## config.mk

```make
export PLATFORM = ihp-sg13g2
export DESIGN_NAME = mc_game_engine
export DESIGN_NICKNAME = d
export VERILOG_FILES = /design/src/rtl/mc_pkg.sv /design/src/rtl/mc_move_checker.sv /design/src/rtl/mc_game_engine.sv
export SDC_FILE = /design/constraint.sdc
export NUM_CORES = 1
export LEC_CHECK = 0
export BUFFER_PORTS_ARGS = -buffer_cell sg13g2_buf_4
export CELL_PAD_IN_SITES_DETAIL_PLACEMENT = 0
export CELL_PAD_IN_SITES_GLOBAL_PLACEMENT = 1
export CORE_UTILIZATION = 25
export CTS_CLUSTER_SIZE = 4
export DETAILED_ROUTE_END_ITERATION = 10
export PLACE_DENSITY = 0.5
export SYNTH_ARGS = -nofsm -noshare
export SYNTH_HDL_FRONTEND = slang
export SYNTH_SLANG_ARGS = --single-unit
export TNS_END_PERCENT = 1
```

## constraint.sdc

```tcl
create_clock -name clock -period 1.5 [get_ports clock]
set_clock_uncertainty 0.2 [all_clocks]
set_input_delay 0.075 -clock clock [delete_from_list [all_inputs] [get_ports clock]]
set_output_delay 0.075 -clock clock [all_outputs]
set_load 0.01 [all_outputs]
```

## src/rtl/mc_pkg.sv

```systemverilog
// mc_pkg: shared FSM state, reject-reason and finish-status encodings
// for the Missionaries-and-Cannibals game engine.
package mc_pkg;
  typedef enum logic [1:0] {PLAY, CHECK, WIN, LOSE} state_t;
  localparam logic [1:0] REJ_NONE  = 2'b00;
  localparam logic [1:0] REJ_CAP   = 2'b01;
  localparam logic [1:0] REJ_AVAIL = 2'b10;
  localparam logic [2:0] FIN_PLAY  = 3'b000;
  localparam logic [2:0] FIN_WIN   = 3'b001;
  localparam logic [2:0] FIN_LOSE  = 3'b010;
endpackage

```

## src/rtl/mc_move_checker.sv

```systemverilog
// mc_move_checker: validates one crossing against the current position and
// derives the resulting position plus win/lose status of that position.
module mc_move_checker
  import mc_pkg::*;
#(
  parameter int NUM_PEOPLE = 3,
  parameter int BOAT_CAP   = 2,
  localparam int CNT_W     = $clog2(NUM_PEOPLE + 1)
) (
  input  logic [CNT_W-1:0] missionary_left,
  input  logic [CNT_W-1:0] cannibal_left,
  input  logic             boat_side,
  input  logic [CNT_W-1:0] move_m,
  input  logic [CNT_W-1:0] move_c,
  output logic             legal,
  output logic [1:0]       reject_code,
  output logic [CNT_W-1:0] next_missionary_left,
  output logic [CNT_W-1:0] next_cannibal_left,
  output logic             win,
  output logic             lose
);
  localparam logic [CNT_W-1:0] NP = CNT_W'(NUM_PEOPLE);
  logic [CNT_W:0]   sum;
  logic [CNT_W-1:0] avail_m, avail_c, right_m, right_c;
  logic             cap_bad, avail_bad;
  // passengers come from whichever bank the boat is currently on
  assign sum       = {1'b0, move_m} + {1'b0, move_c};
  assign cap_bad   = sum == '0 || 32'(sum) > BOAT_CAP;
  assign avail_m   = boat_side ? NP - missionary_left : missionary_left;
  assign avail_c   = boat_side ? NP - cannibal_left : cannibal_left;
  assign avail_bad = move_m > avail_m || move_c > avail_c;
  assign legal       = !cap_bad && !avail_bad;
  assign reject_code = cap_bad ? REJ_CAP : avail_bad ? REJ_AVAIL : REJ_NONE;
  assign next_missionary_left = boat_side ? missionary_left + move_m : missionary_left - move_m;
  assign next_cannibal_left   = boat_side ? cannibal_left + move_c : cannibal_left - move_c;
  assign right_m = NP - next_missionary_left;
  assign right_c = NP - next_cannibal_left;
  assign win  = next_missionary_left == '0 && next_cannibal_left == '0;
  assign lose = (next_missionary_left != '0 && next_cannibal_left > next_missionary_left) ||
                (right_m != '0 && right_c > right_m);
endmodule

```

## src/rtl/mc_game_engine.sv

```systemverilog
// mc_game_engine: interactive Missionaries-and-Cannibals engine; accepts moves
// over valid/ready, checks them one cycle later and tracks position and status.
module mc_game_engine
  import mc_pkg::*;
#(
  parameter int NUM_PEOPLE = 3,
  parameter int BOAT_CAP   = 2,
  parameter int MOVE_W     = 8,
  localparam int CNT_W     = $clog2(NUM_PEOPLE + 1)
) (
  input  logic              clock,
  input  logic              reset_n,
  input  logic              restart,
  input  logic              move_valid,
  output logic              move_ready,
  input  logic [CNT_W-1:0]  move_m,
  input  logic [CNT_W-1:0]  move_c,
  output logic [CNT_W-1:0]  missionary_left,
  output logic [CNT_W-1:0]  cannibal_left,
  output logic              boat_side,
  output logic [MOVE_W-1:0] move_count,
  output logic              reject,
  output logic [1:0]        reject_code,
  output logic [2:0]        finish
);
  localparam logic [CNT_W-1:0] NP = CNT_W'(NUM_PEOPLE);
  state_t            state_q, state_d;
  logic [CNT_W-1:0]  mm_q, mm_d, mc_q, mc_d, ml_q, ml_d, cl_q, cl_d, nml, ncl;
  logic              side_q, side_d, rej_q, rej_d, legal, win, lose;
  logic [MOVE_W-1:0] cnt_q, cnt_d;
  logic [1:0]        code_q, code_d, chk_code;
  logic [2:0]        fin_q, fin_d;
  mc_move_checker #(.NUM_PEOPLE(NUM_PEOPLE), .BOAT_CAP(BOAT_CAP)) u_chk (
    .missionary_left(ml_q), .cannibal_left(cl_q), .boat_side(side_q),
    .move_m(mm_q), .move_c(mc_q), .legal(legal), .reject_code(chk_code),
    .next_missionary_left(nml), .next_cannibal_left(ncl), .win(win), .lose(lose)
  );
  always_ff @(posedge clock or negedge reset_n) begin
    if (!reset_n) begin
      state_q <= PLAY;
      mm_q    <= '0;
      mc_q    <= '0;
      ml_q    <= NP;
      cl_q    <= NP;
      side_q  <= 1'b0;
      cnt_q   <= '0;
      rej_q   <= 1'b0;
      code_q  <= REJ_NONE;
      fin_q   <= FIN_PLAY;
    end else begin
      state_q <= state_d;
      mm_q    <= mm_d;
      mc_q    <= mc_d;
      ml_q    <= ml_d;
      cl_q    <= cl_d;
      side_q  <= side_d;
      cnt_q   <= cnt_d;
      rej_q   <= rej_d;
      code_q  <= code_d;
      fin_q   <= fin_d;
    end
  end
  always_comb begin
    state_d = state_q;
    mm_d    = mm_q;
    mc_d    = mc_q;
    ml_d    = ml_q;
    cl_d    = cl_q;
    side_d  = side_q;
    cnt_d   = cnt_q;
    fin_d   = fin_q;
    rej_d   = 1'b0;
    code_d  = REJ_NONE;
    case (state_q)
      PLAY: if (move_valid) begin
        state_d = CHECK;
        mm_d    = move_m;
        mc_d    = move_c;
      end
      CHECK: if (legal) begin
        ml_d    = nml;
        cl_d    = ncl;
        side_d  = !side_q;
        cnt_d   = &cnt_q ? cnt_q : cnt_q + 1'b1;
        state_d = win ? WIN : lose ? LOSE : PLAY;
        fin_d   = win ? FIN_WIN : lose ? FIN_LOSE : FIN_PLAY;
      end else begin
        state_d = PLAY;
        rej_d   = 1'b1;
        code_d  = chk_code;
      end
      default: ;
    endcase
    // restart overrides any pending handshake or check result
    if (restart) begin
      state_d = PLAY;
      ml_d    = NP;
      cl_d    = NP;
      side_d  = 1'b0;
      cnt_d   = '0;
      fin_d   = FIN_PLAY;
      rej_d   = 1'b0;
      code_d  = REJ_NONE;
    end
  end
  assign move_ready      = state_q == PLAY;
  assign missionary_left = ml_q;
  assign cannibal_left   = cl_q;
  assign boat_side       = side_q;
  assign move_count      = cnt_q;
  assign reject          = rej_q;
  assign reject_code     = code_q;
  assign finish          = fin_q;
endmodule

```

* Word level (Yosys, flattened, before mapping)
Cells that the tools add are included.
** Word-level totals
- Bits in read-only memories :: 0
- Input bits :: 8
- Output and inout bits :: 20
- Word-level logic and storage cells :: 88
- Flip-flop bits (word level) :: 25
- Bits in latches :: 0
- RAM bits :: 0
- Memories :: 0
** Cells by class
- Reductions and logical operators :: 24
- Eq/ne operators :: 3
- Order comparisons :: 5
- Div/mod/pow operators :: 0
- Shifts and indexed selects :: 0
- $add $sub $neg :: 10
- Multipliers :: 0
- Multiplexer cells :: 36
- Bitwise logic cells :: 0
** Operators by type and width (count)
- 2-bit 2-to-1 mux :: 22
- 8-bit 2-to-1 mux :: 4
- 3-bit 2-to-1 mux :: 3
- 8-bit by 1-bit adder with 8-bit output, second input constant :: 1
- 2-bit > comparator :: 4
- 8-bit AND reduction :: 1
- 2-bit nonzero test :: 4
- 2-bit subtractor, first input constant :: 4
- 2-bit zero test :: 3
- 1-bit 2-to-1 mux :: 6
- 2-bit AND reduction :: 3
- 2-bit adder :: 2
- 1-bit logical AND :: 4
- 2-bit one-hot mux with 2 select lines :: 1
- 2-bit subtractor :: 2
- 2-bit by 2-bit adder with 3-bit output :: 1
- 3-bit by 2-bit > comparator with 1-bit output, second input constant :: 1
- 1-bit zero test :: 3
- 3-bit zero test :: 1
- 1-bit logical OR :: 3
- 3-bit inequality test, second input constant :: 1
- 3-bit AND reduction :: 1
- 3-bit nonzero test :: 1
- 2-bit by 1-bit == test with 1-bit output, second input constant :: 1
- 2-bit inequality test, second input constant :: 1

* Depth between registers and ports, before layout
Gate-level depths: netlist of the first run.
- Word-level depth :: 11
- Depth in mapped cells :: 8
- Mapped depth without buffers :: 6

* By module
From an unflattened synthesis of the first run, not the netlist that was laid out.
** Second synthesis, totals
- Cells, all modules :: 154
- Area, all modules :: 2474.8 µm²
** Modules (own cells, without submodules)
- mc_game_engine :: cells each 107, seq. area each 1175.7 µm², instances 1, area each 1941.4 µm²
- mc_move_checker :: cells each 47, seq. area each 0.0 µm², instances 1, area each 533.4 µm²

* Worst setup path after synthesis of the first run
No wires, ideal clock.
- Path kind :: reg-to-reg
- From :: register side_q, in the netlist boat_side
- To :: register cnt_q[3], in the netlist move_count[3]
- Path buffers :: 2
- Slack :: -0.005 ns
- Data required time :: 1.182 ns
- Cell stages (with the launch flop) :: 9
- Library setup time :: 0.118 ns
- Clock period less this slack :: 1.505 ns
- Arrival :: 1.187 ns
- Path through :: dfrbpq_1 > buf_16 > xor2_1 > a22oi_1 > o21ai_1 > buf_4 > nor4_2 > nand4_1 > mux2_1
** On the way
- Longest elaborated chain between the ends :: 7
- Elaborated cells between the ends (all ways) :: 9
- Classes of those cells :: 2 x order compare; 2 x mux; 5 x reduce/logical
** Ends and longest elaborated chain
- start: declaration :: RTL line mc_game_engine.sv:29 : logic side_q, side_d, rej_q, rej_d, legal, win, lose;
- start signal: assignment :: RTL line mc_game_engine.sv:56 : side_q <= side_d;
- 2-bit 2-to-1 mux, on equally long branches :: RTL line mc_move_checker.sv:29, mc_move_checker.sv:30
- 2-bit > comparator :: RTL line mc_move_checker.sv:31 : assign avail_bad = move_m > avail_m || move_c > avail_c;
- 1-bit logical OR * :: RTL line mc_move_checker.sv:31
- 1-bit zero test * :: RTL line mc_move_checker.sv:32 : assign legal = !cap_bad && !avail_bad;
- 1-bit logical AND * :: RTL line mc_move_checker.sv:32
- 2-bit nonzero test (no source line) *
- 3-bit AND reduction (no source line) *
- end signal: assignment :: RTL line mc_game_engine.sv:57 : cnt_q <= cnt_d;
- end: declaration :: RTL line mc_game_engine.sv:30 : logic [MOVE_W-1:0] cnt_q, cnt_d;
Mark *: on every way between the ends. The rest lies on a longest branch, timed or not.
A chain may end at the register's enable or synchronous reset.

* Worst setup path after layout of the first run
- From :: register side_q, in the netlist boat_side
- To :: register cnt_q[1], in the netlist move_count[1]
Same word-level chain as after synthesis.

==> results.md, run 1 <==
- Dominant synthesized flop cell: dfrbpq_1
- Clock latency on the worst-skew pair: 0.20 ns
- Cell with the most instances after synthesis: dfrbpq_1
- Post-detailed-route count of antenna-violating nets: 0
- Yosys Warn Count: 1
- Hold Vio Cnt, Final: 0
- Fill count: 680
- Capturing element type of the critical path: flop
- Count of pins over their slew limit: 0
- RR Startpoint: boat_side
- Fmax achieved: 680 MHz
- Launch point of the worst path: boat_side
- Setup ws final: 0.0284 ns
- Number of tapcells: 0
- Leading post-synthesis cells by cell area: dfrbpq_1 (46%), mux2_1 (5.7%), nor2_1 (5.4%), xnor2_1 (4.6%), xor2_1 (4.0%)
- DPL Wire Length: 4010 microns
- Metal2 Routed Length: 2630 microns
- Placer Congestion: 0.479
- Vias in the first global route: 1,319
- Path class of the lowest-slack min-delay path: in2reg
- Vias per std cell: 5.54
- Sum of Metal3 wire segment lengths after detailed routing: 2590 microns
- DRC violations left: 0
- Non-filler cells, final: 227
- Core region area: 9860 sq um
- WP data required: 1.37 ns
- Reported max-cap violation count: 0
- Routed vias: 1,257
- Clock period minus final worst setup slack: 1.47 ns
- Post-placement cell count: 207
- Kind of start point of the critical path: flop
- Count of boundary I/O pins: 28
- Global-route wire length before repair: 8400 microns
- Max clock buf depth: 2
- Wire length per cell after detailed routing: 23.2 microns
- Library cell used as clock root buffer: buf_4
- Most numerous cell types in the synthesized netlist: dfrbpq_1 (24), nor2_1 (19), inv_1 (12)
- Number of setup violations in the final report: 0
- Area growth, synth to finish: 33.6%
- Largest net degree at the start of global routing: 9
- Buffers on Ports: 26
- Pleak: 416 nW
- Final period utilization: 0.981
- Synthesized flop and latch total: 24
- RSZ-0062 raised after global routing: yes
- Fraction of post-synthesis cell area in the top cell type by area: 0.461
- Result of the run: finished clean
- Count of antenna diodes in the layout: 0
- Headroom to the max-slew limit: 0.910
- Net count after synthesis: 161
- Worst voltage drop across the vdd grid: 0.00413 V
- Clock buffers created by TritonCTS: 5
- Worst slew pin tran: 0.225 ns
- Die Height: 136 microns
- Router iterations before antenna repair: 4
- Num Clock Sinks: 24
- Share of synthesized area occupied by flip-flops and latches: 0.461
- Total GRT Usage: 0.0414
- X dimension of the die: 136 microns
- Leading area contributor after synthesis: dfrbpq_1
- Post-Synthesis Cell Area: 2550 sq um
- Synthesized area per cell: 16.7 sq um
- Pins over their fanout limit: 0
- Total congestion overflow after global routing: 0
- Antenna violations before repair: 0
- Arrival time at the worst endpoint: 1.35 ns
- Drt first-iter violations: 53
- Starting density of the core: 0.259
- Library cells used by synthesis: 32
- Final-stage net count: 237
- Die Outline Area: 18,500 sq um
- Depth of the CTS H-tree: 2
- Max Fanout on Critical Path: 8
- Floorplan row count: 26
- Post-Route WL: 5270 microns
- TritonCTS clock tree: done
- Worst-case setup slack after placement: -0.0470 ns
- Areal power density over the cells: 531 nW/um^2
- Crit Path Class: reg2reg
- Clock-pin transition on the worst setup and hold timing paths: 0.05 ns
- Synthesized instance count: 153
- Start point of the worst min-delay path: restart
- Total length of routed Metal4 wires: 47 microns
- Proportion of layout cells with a drive suffix above 1: 0.225
layer usage:
| metal | GRT usage | part of all wire | up-vias |
|---|---|---|---|
| Metal1 | - | - | 684 |
| Metal2 | 0.0973 | 0.50 | 564 |
| Metal3 | 0.0712 | 0.49 | 9 |
| Metal5 | 0 | 0 | - |
| Metal4 | 0 | 0.0089 | 0 |
sequential cells by signal, indices dropped and copies added, names as in the netlist:
signal           count
mm_q                 2
reject               1
reject_code          2
cannibal_left        2
missionary_left      2
mc_q                 2
move_count           8
finish               2
state_q              2
boat_side            1
metrics by stage:
step	utilization	hold WS [ns]	power [W]	cell area, sq um	TNS, ns
6_report	0.345	0.00528	0.00181	3410	0
5_1_grt	0.345	0.0170	0.00191	3410	-0.419
4_1_cts	0.335	0.00663	0.00177	3310	-0.0207
3_5_place_dp	0.313	0.0471	0.00148	3090	-0.272
3_3_place_gp	0.313	0.0532	0.00148	3090	-0.0293
2_1_floorplan	-	-0.0280	0.00130	2550	0
timing repair:
action,CTS,global route
cloned,0,0
gates resized for setup,6,5
setup buffers,0,8
endpoints found under the hold margin,16,0
setup endpoints to repair,13,18
pin swaps,2,10
hold buffers,7,0
area by class of cell:
type	instances	area, sq um	share of cell area
multi-input cells	109	1230	0.361
flip-flops and latches	24	1180	0.347
repair buffers	76	851	0.250
clock buffers	5	72.6	0.0213
inverters	12	65.3	0.0192
tie cells	1	7.26	0.00213
layout by cell type (no fill, tap or decap), types with 2 or more instances in the layout:
cell type	instances
a21oi_1	7
a22oi_1	2
and4_1	2
buf_1	36
buf_2	4
buf_4	32
buf_8	2
dfrbpq_1	21
dfrbpq_2	3
dlygate4sd3_1	7
inv_1	12
mux2_1	8
nand2_1	4
nand2_2	2
nand2b_1	4
nand3_1	6
nand3b_1	2
nand4_1	4
nor2_1	19
nor2b_1	9
nor4_1	2
nor4_2	4
o21ai_1	8
or2_1	2
xnor2_1	8
xor2_1	7
critical path, stage by stage, from the launching register on:
cell	delay (ns)
dfrbpq_2	0.22
nor2b_2	0.10
a22oi_1	0.09
o21ai_1	0.11
buf_8	0.10
nor4_2	0.21
buf_2	0.15
a21o_1	0.11
a21oi_1	0.06
path summary, 6_finish.rpt:
path                            endpoint  slack (ns)  cells after the start
max reg2reg                move_count[1]        0.03                      8
min reg2reg                    finish[0]        0.11                      2
min                        move_count[1]       0.005                      3
max                        move_count[1]        0.03                      8
min in group asynchronous  move_count[6]        0.26                      2
max in group asynchronous     state_q[0]        0.54                      3
cell families (layout without fill, tap and decap cells):
group / after synthesis / after routing / synth area share
AO/OA/AOI/OAI: 20 / 20 / 0.0783
multiplexers: 9 / 9 / 0.0648
AND/OR/NAND/NOR: 65 / 65 / 0.235
flip-flops: 24 / 24 / 0.461
XOR/XNOR: 15 / 15 / 0.0854
buffers and inverters: 19 / 93 / 0.0726
other: 1 / 1 / 0.00285
power by group:
group | total, W | internal, W | switching (W)
logic | 0.000552 | 0.000294 | 0.000259
clock network | 0.000267 | 0.000123 | 0.000144
registers | 0.000987 | 0.000948 | 0.0000391
(Power assumes the default switching activity.)
==> inputs of run 2 (changes only) <==
- CORE_UTILIZATION: 25 -> 40
- HOLD_SLACK_MARGIN: not set -> 0.08
- PLACE_DENSITY: 0.5 -> 0.75
==> run 2 against run 1 <==
Effect of this change:
- clock-buffer cell count did not move
- die area fell by 29%
- core utilization rose by 22 points
- first-iteration DRC count rose by 19%
- via count down 0.40%
- largest power group unchanged
==> results.md, run 2 (synthesis gave the netlist of run 1 again) <==
- Hold Vio Cnt, Final: 0
- DP Area: 2970 sq um
- Num Clock Sinks: 24
- Net switching component of the power: 0.000432 W
- Die Outline Area: 13,200 sq um
- Final cell area excluding filler cells: 3400 sq um
- Buffers on Ports: 26
- Worst voltage drop across the vdd grid: 0.00389 V
- Die Height: 115 microns
- Launch point of the worst path: boat_side
- Pleak: 181 nW
- Result of the run: finished clean
- Clock buffers created by TritonCTS: 5
- Internal power consumption: 0.00136 W
- Post-Route WL: 4870 microns
- TritonCTS clock tree: done
- Largest net degree at the start of global routing: 9
- Highest-count cells in the layout ignoring fill and taps: buf_4 (31), buf_1 (27), nor2_1 (19), dfrbpq_1 (19), inv_1 (12)
- Total length of routed Metal4 wires: 147 microns
- Metal2 Routed Length: 2690 microns
- Pins over their fanout limit: 0
- Floorplan row count: 20
- Commonest non-fill, non-tap cell in the layout: buf_4
- Core region area: 5990 sq um
- Clock period minus final worst setup slack: 1.45 ns
- Vias per std cell: 5.59
- Drt first-iter violations: 63
- Clock latency on the worst-skew pair: 0.19 ns
- Capturing element type of the critical path: flop
- Starting density of the core: 0.426
- Placer Congestion: 0.472
- WP data required: 1.37 ns
- Headroom to the max-slew limit: 0.903
- RSZ-0062 raised after global routing: yes
- Global-route wire length before repair: 7970 microns
- Number of tapcells: 0
- Routed vias: 1,252
- Total GRT Usage: 0.0543
- DPL Wire Length: 3730 microns
- Fmax achieved: 689 MHz
- Start point of the worst min-delay path: finish[1]
- Clock-pin transition on the worst setup and hold timing paths: 0.05 ns
- Final-stage net count: 234
- Crit Path Class: reg2reg
- Clock power share: 0.146
- RR Startpoint: boat_side
- Router iterations before antenna repair: 4
- Reported max-cap violation count: 0
- DRC violations left: 0
- Path class of the lowest-slack min-delay path: reg2reg
- Max clock buf depth: 2
- Proportion of layout cells with a drive suffix above 1: 0.250
- X dimension of the die: 115 microns
- Flip-flop count of the largest register, all copies and words added: 8
- Hold Worst Slack: 0.109 ns
- Areal power density over the cells: 527 nW/um^2
- Post-detailed-route count of antenna-violating nets: 0
- Comb power frac: 0.302
- Worst slew pin tran: 0.242 ns
- Sum of Metal3 wire segment lengths after detailed routing: 2030 microns
- Count of antenna diodes in the layout: 0
- Antenna violations before repair: 0
- Top routing layer in use: Metal4
- Total congestion overflow after global routing: 0
- Switch share: 0.241
- Kind of start point of the critical path: flop
- Library cell used as clock root buffer: buf_4
- Max Fanout on Critical Path: 8
- Number of setup violations in the final report: 0
- Arrival time at the worst endpoint: 1.32 ns
- Area growth, synth to finish: 33.2%
- Wire length per cell after detailed routing: 21.7 microns
- Vias in the first global route: 1,316
- Final period utilization: 0.967
- Share of power burned in registers: 0.552
- Count of pins over their slew limit: 0
- Depth of the CTS H-tree: 2
- Count of boundary I/O pins: 28
[run 2: changes by cell type in the layout (fill, tap and decap cells not counted), sizes merged]
cell	delta
buf	-7
dlygate4sd3	+4
[run 2: layer usage]
| metal | vias up | GRT usage |
|---|---|---|
| Metal4 | 0 | 0.00330 |
| Metal1 | 674 | - |
| Metal3 | 21 | 0.0832 |
| Metal2 | 557 | 0.137 |
| Metal5 | - | 0 |
[run 2: layout make-up]
type	instances	area [sq um]
fill	339	2590
multi-input combinational	109	1230
sequential	24	1180
timing repair buffer	73	835
clock buffer	5	72.6
inverter	12	65.3
tie	1	7.26
[run 2: worst paths after layout]
check                      slack, ns                  to  cells past startpoint
min in group asynchronous       0.25       move_count[1]                      2
min                             0.11           finish[1]                      2
max                             0.05    cannibal_left[0]                      8
max reg2reg                     0.05    cannibal_left[0]                      8
max in group asynchronous       0.54  missionary_left[0]                      3
min reg2reg                     0.11           finish[1]                      2
[run 2: power groups by stage]
stage | clock (W) | sequential [W] | combinational, W
2_1_floorplan | 0 | 0.000997 | 0.000306
3_3_place_gp | 0 | 0.000992 | 0.000419
3_5_place_dp | 0 | 0.000995 | 0.000427
4_1_cts | 0.000264 | 0.000987 | 0.000502
5_1_grt | 0.000292 | 0.000995 | 0.000590
6_report | 0.000260 | 0.000989 | 0.000541
[run 2: worst max-delay path, cell delays in order (launching register included)]
cell	delay, ns
dfrbpq_2	0.24
nor2b_2	0.13
a22oi_1	0.08
o21ai_1	0.22
buf_2	0.17
buf_1	0.08
nor4_1	0.05
xnor2_1	0.12
nor2_1	0.06
[run 2: repair_timing]
action,CTS,global route
hold buffers,11,0
setup buffers,6,8
endpoints found under the setup margin,11,17
gates resized for setup,7,11
pin swaps,4,16
hold endpoints to repair,24,0
[run 2: metrics by stage]
stage / total power, W / worst slack (ns) / setup TNS, ns / cells / util
final: 0.00179 / 0.0492 / 0 / 224 / 0.567
after detailed placement: 0.00142 / -0.0458 / -0.183 / 194 / 0.496
after floorplan: 0.00130 / 0.0109 / 0 / 153 / -
after global routing: 0.00188 / -0.0761 / -0.550 / 224 / 0.567
after CTS: 0.00175 / -0.000821 / -0.00146 / 216 / 0.549
after global placement: 0.00141 / -0.0207 / -0.0467 / 194 / 0.496
==> inputs of run 3 (changes only) <==
- ABC_AREA: not set -> 1
- CORE_UTILIZATION: 40 -> 38
- PLACE_DENSITY: 0.75 -> 0.74
==> run 3 against run 2 <==
Effect of this change:
- sequential power is 0.7% lower
- core utilization is 4.0 points lower
- global-route usage is 0.55 points lower
- critical endpoint is now mm_q[0]
==> results.md, run 3 <==
- Worst-case setup slack after placement: 0.0505 ns
- Proportion of layout cells with a drive suffix above 1: 0.225
- Routed vias: 1,250
- Dominant combinational cell family by area after synthesis: simple AND/OR/NAND/NOR gates
- Fill count: 364
- Result of the run: finished clean
- Core region area: 6020 sq um
- Start point of the worst min-delay path: move_count[7]
- Net count after synthesis: 186
- RR Startpoint: state_q[1]
- Number of setup violations in the final report: 0
- Switch share: 0.216
- Pleak: 193 nW
- Sum of Metal3 wire segment lengths after detailed routing: 2000 microns
- Die Outline Area: 13,300 sq um
- Clock period minus final worst setup slack: 1.41 ns
- Flip-flop count of the largest register, all copies and words added: 8
- Total length of routed Metal4 wires: 60 microns
- Floorplan row count: 20
- Net switching component of the power: 0.000336 W
- Num Clock Sinks: 24
- Synthesized instance count: 178
- Hold Vio Cnt, Final: 0
- Share of the synthesized netlist area taken by xor and xnor gates: 0.0414
- Flop-to-flop setup slack: 0.09 ns
- Count of antenna diodes in the layout: 0
- Largest net degree at the start of global routing: 9
- Post-Route WL: 4390 microns
- Total design power: 0.00155 W
- Yosys Warn Count: 1
- Comb power frac: 0.204
- Library cells used by synthesis: 21
- Ordered list of cells on the worst path: nor2_1, nand2_1, mux2_1, dlygate4sd3_1
- Synthesized area per cell: 13.8 sq um
- Multiplexer share of the synthesized area: 0.0148
- Die Height: 115 microns
- TritonCTS clock tree: done
- Highest-count cells in the layout ignoring fill and taps: nand2_1 (50), buf_4 (31), nand3_1 (24), dfrbpq_1 (21), nor2_1 (19)
- Total GRT Usage: 0.0488
- Number of tapcells: 0
- Terminus of the critical flop-to-flop path: mm_q[0]
- Area growth, synth to finish: 29.3%
- Clock latency on the worst-skew pair: 0.19 ns
- R2R depth: 4
- Worst hold path cell count: 2
- Worst voltage drop across the vdd grid: 0.00293 V
- Count of boundary I/O pins: 28
- Antenna violations before repair: 0
- Non-filler cells, final: 231
- Worst slew pin tran: 0.234 ns
- Reported max-cap violation count: 0
- Global-route wire length before repair: 7520 microns
- X dimension of the die: 115 microns
- Post-detailed-route count of antenna-violating nets: 0
- Share of power burned in registers: 0.632
- Top routing layer in use: Metal4
- Depth of the CTS H-tree: 2
- Cell with the most instances after synthesis: nand2_1
- Clock power share: 0.164
- Total Negative Setup Slacks: 0 ns
- Kind of start point of the critical path: flop
- Total congestion overflow after global routing: 0
- Pins over their fanout limit: 0
- Leading area contributor after synthesis: dfrbpq_1
- Clock buffers created by TritonCTS: 5
- Wire length per cell after detailed routing: 19.0 microns
- DPL Wire Length: 3440 microns
- Setup ws final: 0.0919 ns
- Arrival time at the worst endpoint: 1.28 ns
- Capturing element type of the critical path: flop
- Areal power density over the cells: 489 nW/um^2
- Dominant synthesized flop cell: dfrbpq_1
- Placer Congestion: 0.476
- Starting density of the core: 0.408
- Share of synthesized cell area in and, or, nand and nor gates: 0.374
- Vias per std cell: 5.41
- Post-Synthesis Cell Area: 2460 sq um
- Headroom to the max-slew limit: 0.907
- Router iterations before antenna repair: 4
- Fraction of post-synthesis cell area in the top cell type by area: 0.479
- Compound-Gate Fraction of Synth Area: 0.0258
- Crit Path Class: reg2reg
- Commonest non-fill, non-tap cell in the layout: nand2_1
- Most numerous cell types in the synthesized netlist: nand2_1 (51), dfrbpq_1 (24), nand3_1 (24)
- Share of synthesized area occupied by flip-flops and latches: 0.479
- Leading post-synthesis cells by cell area: dfrbpq_1 (48%), nand2_1 (15%), nand3_1 (8.9%), nor2_1 (5.9%), inv_1 (3.3%)
- Critical Path Max Stage Delay: 0.37 ns
- Worst hold path endpoint: move_count[7]
- Drt first-iter violations: 62
- Max Fanout on Critical Path: 6
- Fmax achieved: 710 MHz
- WP data required: 1.37 ns
- Synthesized flop and latch total: 24
- Layout Utilization: 0.527
- Final-stage net count: 241
- Final period utilization: 0.939
- Clock-pin transition on the worst setup and hold timing paths: 0.04 ns
- Max clock buf depth: 2
- Cell with the largest stage delay on the worst path: dlygate4sd3_1
- Internal power consumption: 0.00122 W
- Count of pins over their slew limit: 0
- RSZ-0062 raised after global routing: yes
- Post-placement cell count: 212
- Library cell used as clock root buffer: buf_4
- DRC violations left: 0
- Vias in the first global route: 1,294
- Metal2 Routed Length: 2330 microns
- Buffers on Ports: 26
- Path class of the lowest-slack min-delay path: reg2reg
[run 3: cell count changes in the layout (fill, tap and decap cells not counted), sizes merged, moves of 5 or more]
| cell | before | now |
|---|---|---|
| buf | 67 | 46 |
| inv | 12 | 20 |
| nand3 | 6 | 24 |
| nand2 | 6 | 54 |
| nor2b | 10 | 2 |
| nor4 | 6 | 0 |
| nor3 | 2 | 9 |
| a21oi | 8 | 3 |
| mux2 | 9 | 2 |
[run 3: timing repair]
action,4_1_cts,5_1_grt
hold buffers,11,0
endpoints found under the hold margin,22,0
setup buffers,0,3
endpoints found under the setup margin,0,17
resized for setup,0,8
[run 3: per-layer routing]
layer   track usage  vias up
Metal5            0        -
Metal4            0        0
Metal3       0.0794       10
Metal2        0.121      556
Metal1            -      684
[run 3: power groups by stage]
stage | registers, W | clock network [W] | logic [W]
CTS | 0.000979 | 0.000265 | 0.000307
floorplan | 0.000985 | 0 | 0.000173
global placement | 0.000989 | 0 | 0.000276
global route | 0.000988 | 0.000284 | 0.000359
finish | 0.000982 | 0.000255 | 0.000316
detailed placement | 0.000991 | 0 | 0.000277
[run 3: worst max-delay path by stage]
stage	startpoint	endpoint	slack, ns	cells after the start
2_1_floorplan	boat_side	move_count[0]	0.19	10
5_1_grt	move_count[1]	move_count[6]	-0.02	11
3_3_place_gp	boat_side	move_count[0]	0.09	9
3_5_place_dp	boat_side	move_count[1]	0.05	9
4_1_cts	boat_side	move_count[1]	0.02	9
6_report	state_q[1]	mm_q[0]	0.09	4
[run 3: cell type report]
| type | count | area [sq um] | area share |
|---|---|---|---|
| Sequential cell | 24 | 1180 | 0.372 |
| Multi-Input combinational cell | 129 | 1130 | 0.355 |
| Timing Repair Buffer | 52 | 668 | 0.210 |
| Inverter | 20 | 122 | 0.0383 |
| Clock buffer | 5 | 72.6 | 0.0228 |
| Tie cell | 1 | 7.26 | 0.00228 |
[run 3: cell families (layout without fill, tap and decap cells)]
family / Yosys count / after routing
xor gates and xnor gates: 7 / 7
and+or+nand+nor: 113 / 113
muxes: 2 / 2
AOI/OAI and AO/OA: 7 / 7
buffers and inverters: 24 / 77
DFF: 24 / 24
other: 1 / 1
[run 3: per-stage QoR]
stage | instance area [sq um] | hold WS [ns]
after global placement | 2880 | 0.0534
after global routing | 3180 | 0.123
after detailed placement | 2880 | 0.0555
final | 3180 | 0.106
after CTS | 3140 | 0.106
after floorplan | 2460 | -0.0280
[run 3: critical path: cells and delay by family, from the launching register on]
kind                   cells  cell delay, ns
buffers and inverters      1            0.37
DFF                        1            0.20
muxes                      1            0.17
and+or+nand+nor            2            0.35
